<file path="src/rtl/spi_pkg.sv">
// Shared SPI definitions: controller state encoding and the CPOL/CPHA mode word.
package spi_pkg;

    typedef enum logic [2:0] {
        ST_IDLE,
        ST_SETUP,
        ST_XFER,
        ST_HOLD,
        ST_DONE
    } spi_state_t;

    // Mode number is {cpol, cpha}, matching the usual SPI mode 0..3 numbering.
    typedef enum logic [1:0] {
        MODE0 = 2'b00,
        MODE1 = 2'b01,
        MODE2 = 2'b10,
        MODE3 = 2'b11
    } spi_mode_t;

    function automatic spi_mode_t make_mode(input logic cpol, input logic cpha);
        return spi_mode_t'({cpol, cpha});
    endfunction

    function automatic logic mode_cpol(input spi_mode_t m);
        return m[1];
    endfunction

    function automatic logic mode_cpha(input spi_mode_t m);
        return m[0];
    endfunction

endpackage

</file>
<file path="src/rtl/spi_clk_gen.sv">
// SCLK divider: times each CLK_DIV half-period of a frame and flags the
// leading/trailing SCLK edges; sclk itself is cpol XOR the toggle phase.
module spi_clk_gen
    import spi_pkg::*;
#(
    parameter int DATA_W  = 16,
    parameter int CLK_DIV = 4
) (
    input  logic clk,
    input  logic rst,
    input  logic active,
    input  logic cpol,
    output logic sclk,
    output logic tick,
    output logic last_half,
    output logic lead_stb,
    output logic trail_stb
);

    localparam int DIV_W  = (CLK_DIV > 1) ? $clog2(CLK_DIV) : 1;
    localparam int HALF_W = $clog2(2 * DATA_W + 3);
    localparam logic [DIV_W-1:0]  DIV_LAST = DIV_W'(CLK_DIV - 1);
    localparam logic [HALF_W-1:0] N_EDGES  = HALF_W'(2 * DATA_W);

    logic [DIV_W-1:0]  div_cnt_reg;
    logic [HALF_W-1:0] half_cnt_reg;
    logic              phase_reg;
    logic              edge_stb;

    // half_cnt is 0 in SETUP, 1..2*DATA_W in XFER and 2*DATA_W+1 in HOLD;
    // an edge closes every half-period from SETUP up to the last-but-one of XFER.
    assign tick      = active && (div_cnt_reg == DIV_LAST);
    assign edge_stb  = tick && (half_cnt_reg < N_EDGES);
    assign lead_stb  = edge_stb && !half_cnt_reg[0];
    assign trail_stb = edge_stb && half_cnt_reg[0];
    assign last_half = (half_cnt_reg == N_EDGES);
    assign sclk      = cpol ^ phase_reg;

    always_ff @(posedge clk) begin
        if (rst || !active) begin
            div_cnt_reg  <= '0;
            half_cnt_reg <= '0;
            phase_reg    <= 1'b0;
        end else if (tick) begin
            div_cnt_reg  <= '0;
            half_cnt_reg <= half_cnt_reg + 1'b1;
            if (edge_stb) begin
                phase_reg <= ~phase_reg;
            end
        end else begin
            div_cnt_reg <= div_cnt_reg + 1'b1;
        end
    end

endmodule

</file>
<file path="src/rtl/spi_master_multi.sv">
// Multi-slave SPI master: per-frame CPOL/CPHA, MSB-first, one frame at a time
// to the slave picked by slave_sel.
module spi_master_multi
    import spi_pkg::*;
#(
    parameter int DATA_W   = 16,
    parameter int N_SLAVES = 3,
    parameter int CLK_DIV  = 4,
    localparam int SEL_W   = (N_SLAVES > 1) ? $clog2(N_SLAVES) : 1
) (
    input  logic              clk,
    input  logic              rst,
    input  logic              start,
    input  logic [SEL_W-1:0]  slave_sel,
    input  logic              cpol,
    input  logic              cpha,
    input  logic [DATA_W-1:0] tx_data,
    input  logic [N_SLAVES-1:0] miso,
    output logic              sclk,
    output logic              mosi,
    output logic [N_SLAVES-1:0] cs_n,
    output logic              busy,
    output logic              done,
    output logic [DATA_W-1:0] rx_data
);

    localparam logic [SEL_W:0] N_SEL = (SEL_W + 1)'(N_SLAVES);

    spi_state_t          state_reg, state_next;
    spi_mode_t           mode_reg;
    logic [SEL_W-1:0]    sel_reg;
    logic [DATA_W-1:0]   tx_sr_reg;
    logic [DATA_W-1:0]   rx_sr_reg;
    logic [DATA_W-1:0]   rx_data_reg;
    logic                mosi_reg;
    logic [N_SLAVES-1:0] sel_onehot;
    logic                frame_active;
    logic                accept;
    logic                miso_bit;
    logic                tick, last_half, lead_stb, trail_stb;
    logic                sample_stb, shift_stb;

    assign accept       = (state_reg == ST_IDLE) && start && ({1'b0, slave_sel} < N_SEL);
    assign frame_active = (state_reg == ST_SETUP) || (state_reg == ST_XFER) || (state_reg == ST_HOLD);

    for (genvar gi = 0; gi < N_SLAVES; gi++) begin : g_cs
        assign sel_onehot[gi] = frame_active && (sel_reg == SEL_W'(gi));
        assign cs_n[gi]       = ~sel_onehot[gi];
    end

    // Only the selected lane can be non-zero after masking, so OR-reduce picks it.
    assign miso_bit   = |(miso & sel_onehot);
    assign sample_stb = mode_cpha(mode_reg) ? trail_stb : lead_stb;
    assign shift_stb  = mode_cpha(mode_reg) ? lead_stb : trail_stb;

    spi_clk_gen #(
        .DATA_W  (DATA_W),
        .CLK_DIV (CLK_DIV)
    ) u_clk_gen (
        .clk       (clk),
        .rst       (rst),
        .active    (frame_active),
        .cpol      (mode_cpol(mode_reg)),
        .sclk      (sclk),
        .tick      (tick),
        .last_half (last_half),
        .lead_stb  (lead_stb),
        .trail_stb (trail_stb)
    );

    always_ff @(posedge clk) begin
        if (rst) begin
            state_reg <= ST_IDLE;
        end else begin
            state_reg <= state_next;
        end
    end

    always_comb begin
        state_next = state_reg;
        case (state_reg)
            ST_IDLE:  if (accept) state_next = ST_SETUP;
            ST_SETUP: if (tick) state_next = ST_XFER;
            ST_XFER:  if (tick && last_half) state_next = ST_HOLD;
            ST_HOLD:  if (tick) state_next = ST_DONE;
            ST_DONE:  state_next = ST_IDLE;
            default:  state_next = ST_IDLE;
        endcase
    end

    always_ff @(posedge clk) begin
        if (rst) begin
            mode_reg    <= MODE0;
            sel_reg     <= '0;
            tx_sr_reg   <= '0;
            rx_sr_reg   <= '0;
            rx_data_reg <= '0;
            mosi_reg    <= 1'b0;
        end else begin
            if (accept) begin
                mode_reg  <= make_mode(cpol, cpha);
                sel_reg   <= slave_sel;
                rx_sr_reg <= '0;
                // CPHA=0 puts the MSB on the wire before the first edge; CPHA=1 waits for it.
                if (cpha) begin
                    tx_sr_reg <= tx_data;
                    mosi_reg  <= 1'b0;
                end else begin
                    tx_sr_reg <= tx_data << 1;
                    mosi_reg  <= tx_data[DATA_W-1];
                end
            end else if (state_reg == ST_DONE) begin
                mosi_reg <= 1'b0;
            end else if (shift_stb) begin
                mosi_reg  <= tx_sr_reg[DATA_W-1];
                tx_sr_reg <= {tx_sr_reg[DATA_W-2:0], 1'b0};
            end
            if (sample_stb) begin
                rx_sr_reg <= {rx_sr_reg[DATA_W-2:0], miso_bit};
            end
            if ((state_reg == ST_HOLD) && tick) begin
                rx_data_reg <= rx_sr_reg;
            end
        end
    end

    assign mosi    = mosi_reg;
    assign busy    = (state_reg != ST_IDLE);
    assign done    = (state_reg == ST_DONE);
    assign rx_data = rx_data_reg;

endmodule

</file>
<file path="config.mk">
export PLATFORM = ihp-sg13g2
export DESIGN_NAME = spi_master_multi
export DESIGN_NICKNAME = d
export VERILOG_FILES = /design/src/rtl/spi_pkg.sv /design/src/rtl/spi_clk_gen.sv /design/src/rtl/spi_master_multi.sv
export SDC_FILE = /design/constraint.sdc
export NUM_CORES = 1
export LEC_CHECK = 0
export ABC_AREA = 1
export BUFFER_PORTS_ARGS = -buffer_cell sg13g2_buf_2
export CAP_MARGIN = 20
export CORE_ASPECT_RATIO = 0.6
export CORE_MARGIN = 20
export CORE_UTILIZATION = 57
export CTS_CLUSTER_SIZE = 7
export DETAILED_ROUTE_END_ITERATION = 12
export PLACE_DENSITY = 0.81
export SETUP_SLACK_MARGIN = 0.4
export SKIP_LAST_GASP = 1
export SYNTH_ARGS = -nofsm -noshare
export SYNTH_HDL_FRONTEND = slang
export SYNTH_SLANG_ARGS = --single-unit
</file>
<file path="constraint.sdc">
create_clock -name clk -period 1.41 [get_ports clk]
set_input_delay 0.282 -clock clk [delete_from_list [all_inputs] [get_ports clk]]
set_output_delay 0.282 -clock clk [all_outputs]
set_load 0.005 [all_outputs]
</file>
==> flow_summary.toml <==
[critical_path]
timing.critical_path.from_type = "flip-flop"
cp_max_fo = 2
worst_ep_required_time_ps = 1630
critPathArrivalTime_ps = 1610
rrSetupSlack_ps = 10
worst_setup_path_end_kind = "flip-flop"
timing_worst_setup_path_type = "flip-flop to flip-flop"
worstRegToRegCells = 13
worst_r2r_start = "state_reg[2]"
critical_path.reg2reg.endpoint = "mosi"

[place]
dpl.cell_count = 520
placed_cell_area_sq_um = 7020
numPortBuffers = 48
place.detailed.hpwl_mm = 8.56
pre_cts_setup_slack_ps = 69.3
globalplace.congestion = 0.517

[run_status]
violations = "max-fanout violations"
outcome = "complete, but fails checks"

[die]
chipWidth_um = 173
initial_core_utilization = 0.605
core_region_area_sq_um = 10000
die_h_um = 120
floorplan.rows = 20
die-area_sq_um = 20700
tapCellCount = 0
boundary_pin_count = 49

[clock_tree]
tritoncts_num_sinks = 65
clk_path_buf_depth = 2
ctsRootBufferMaster = "sg13g2_buf_4"
clkSlewWorstSetupHoldPaths_ps = 40
htree_num_levels = 4
cts_buffers = 17
cts_tree = "done"
clock_latency_ps = 340
cts.hold.buffers_added = 0

[power_and_ir_drop]
power_per_cell_area_nw_per_um2 = 734
power_leakage_nw = 168
vdd_drop_max_mv = 9.14

[final_layout]
postLayoutCellArea_sq_um = 8560
layout_common_cells = "66 x sg13g2_buf_2, 65 x sg13g2_tiehi, 59 x sg13g2_dfrbpq_1"
fill_cells = 319
drive_above_1_share = 0.321
layout.cells.most_common = "sg13g2_buf_2"
finalNonFillerCells = 614
layout.nets = 627
final_util = 0.854
antenna_cells_inserted = 0
syn2layout_area_growth_pct = 41.3

[routing]
detail_route.wirelength.metal2_mm = 8.04
post_drt_wl_per_cell_um = 26.9
post-route-drc-count = 0
postRouteWirelength_mm = 16.5
metal3_wirelength_mm = 6.71
route.vias.total = 3745
route.antenna.remaining_nets = 0
post_drt_via_cell_ratio = 6.10
route.metal4.wl_mm = 1.78
detail_route.iter0.violations = 315
detail_route.first_pass.iterations = 4

[global_route]
grt_pass1_wl_mm = 21.3
antenna_found_initial = 0
maximum_number_of_pins_on_one_net_before_global_route_repair = 17
grt_use_total = 0.0906
via_count_of_the_first_global_routing_pass = 3394
grt_overflow = 0

[sta]
min_period_over_period = 0.991
setup_total_negative_slack_ps = 0
rsz0062_at_grt = "yes"
number_of_max_slew_violations_in_the_final_report = 0
slew_headroom = 0.887
transition_time_at_the_pin_with_the_least_slew_margin_ps = 284
clock.fmax_ghz = 0.715
fin_worst_skew_ps = 5.76
finalHoldViolCount = 0
finalSetupViolCount = 0
fanout_violations = 1
final_period_minus_worst_setup_slack_ps = 1400
final.setup.worst_slack_ps = 12.3

[logic_synthesis]
synth_area_leaders = "sg13g2_dfrbpq_1 53%, sg13g2_nand2_1 8.9%, sg13g2_a21oi_1 8.1%"
yosys_register_bits = 65
mappedNetlistArea_sq_um = 6050
synth_largest_area_cell = "sg13g2_dfrbpq_1"
synth.yosys.warnings = 1
syn-mean-instance-area_sq_um = 15.3
synth_cell_types = 26
yosys.area.top_type_share = 0.526
synth_seq_area_share = 0.526
synthCells = 396

[worst_hold_path]
timing.hold.worst.class = "input port to flip-flop"
worstHoldStart = "rst"
hold_end = "tx_sr_reg[2]"
hold-path-cell-count = 2

[job]
cap_viol_max_count = 0
[synthesized netlist by cell type]
master / n
sg13g2_nor3_1: 12
sg13g2_buf_2: 7
sg13g2_nand3_1: 38
sg13g2_nand3b_1: 1
sg13g2_nor3_2: 10
sg13g2_nand2b_1: 1
sg13g2_nand2_1: 74
sg13g2_nor2b_1: 3
sg13g2_dfrbpq_1: 65
sg13g2_xnor2_1: 2
sg13g2_inv_1: 35
sg13g2_nor2b_2: 2
sg13g2_inv_2: 2
sg13g2_buf_8: 5
sg13g2_a21o_1: 1
sg13g2_nand4_1: 6
sg13g2_xor2_1: 1
sg13g2_nand2_2: 5
sg13g2_o21ai_1: 23
sg13g2_tiehi: 1
sg13g2_nor2_1: 31
sg13g2_a22oi_1: 3
sg13g2_buf_1: 10
sg13g2_inv_4: 1
sg13g2_nor2_2: 3
sg13g2_a21oi_1: 54
[area by class of cell]
class / instances / area (sq um) / area share
sequential: 65 / 3200 / 0.373
multi-input combinational: 270 / 2650 / 0.309
timing repair buffer: 144 / 1540 / 0.180
tie: 65 / 472 / 0.0551
clock buffer: 17 / 392 / 0.0458
inverter: 38 / 234 / 0.0274
clock inverter: 15 / 81.6 / 0.00954
[worst max-delay path: stages, from the launching register on]
cell	delay (ps)
sg13g2_dfrbpq_2	200
sg13g2_buf_1	80
sg13g2_buf_1	100
sg13g2_nand2_2	70
sg13g2_buf_1	80
sg13g2_buf_1	70
sg13g2_buf_1	80
sg13g2_buf_1	80
sg13g2_buf_1	80
sg13g2_buf_1	80
sg13g2_buf_1	100
sg13g2_nand2_1	90
sg13g2_nand2_1	50
sg13g2_nor2b_1	110
[worst max-delay path by stage]
stage	slack [ps]	end	start	depth (start not counted)
finish	10	mosi	state_reg[2]	13
global route	-50	mosi	state_reg[0]	13
CTS	150	cs_n[2]	state_reg[2]	5
detailed placement	70	tx_sr_reg[13]	slave_sel[1]	11
global placement	100	rx_sr_reg[13]	u_clk_gen.div_cnt_reg[0]	9
floorplan	290	tx_sr_reg[10]	state_reg[1]	11
[stage by stage]
stage	power (mW)	hold WS [ps]
2_1_floorplan	3.74	248
3_3_place_gp	3.93	271
3_5_place_dp	3.96	271
4_1_cts	5.91	124
5_1_grt	6.48	117
6_report	6.28	137
[power breakdown]
| group | switching, mW | total [mW] | internal [mW] |
|---|---|---|---|
| Combinational | 1.02 | 1.86 | 0.839 |
| Clock | 0.600 | 1.49 | 0.888 |
| Sequential | 0.116 | 2.93 | 2.81 |
[per-layer routing]
layer / global-route usage / vias up / share of wire
Metal4: 0.00771 / 0 / 0.11
Metal2: 0.234 / 1750 / 0.49
Metal3: 0.136 / 276 / 0.41
Metal5: 0 / - / 0
Metal1: - / 1719 / -
[timing repair]
action,CTS,global route
setup buffers,41,21
setup endpoints to repair,60,68
gates resized for setup,83,33
pin swaps,34,13
[cells by family after synthesis]
kind of cell / Yosys count / share of synthesized area
buf+inv: 60 / 0.0776
compound gates: 81 / 0.123
xor+xnor: 3 / 0.00719
flops: 65 / 0.526
other cells: 1 / 0.00120
simple gates: 186 / 0.265
(Power assumes the default switching activity.)
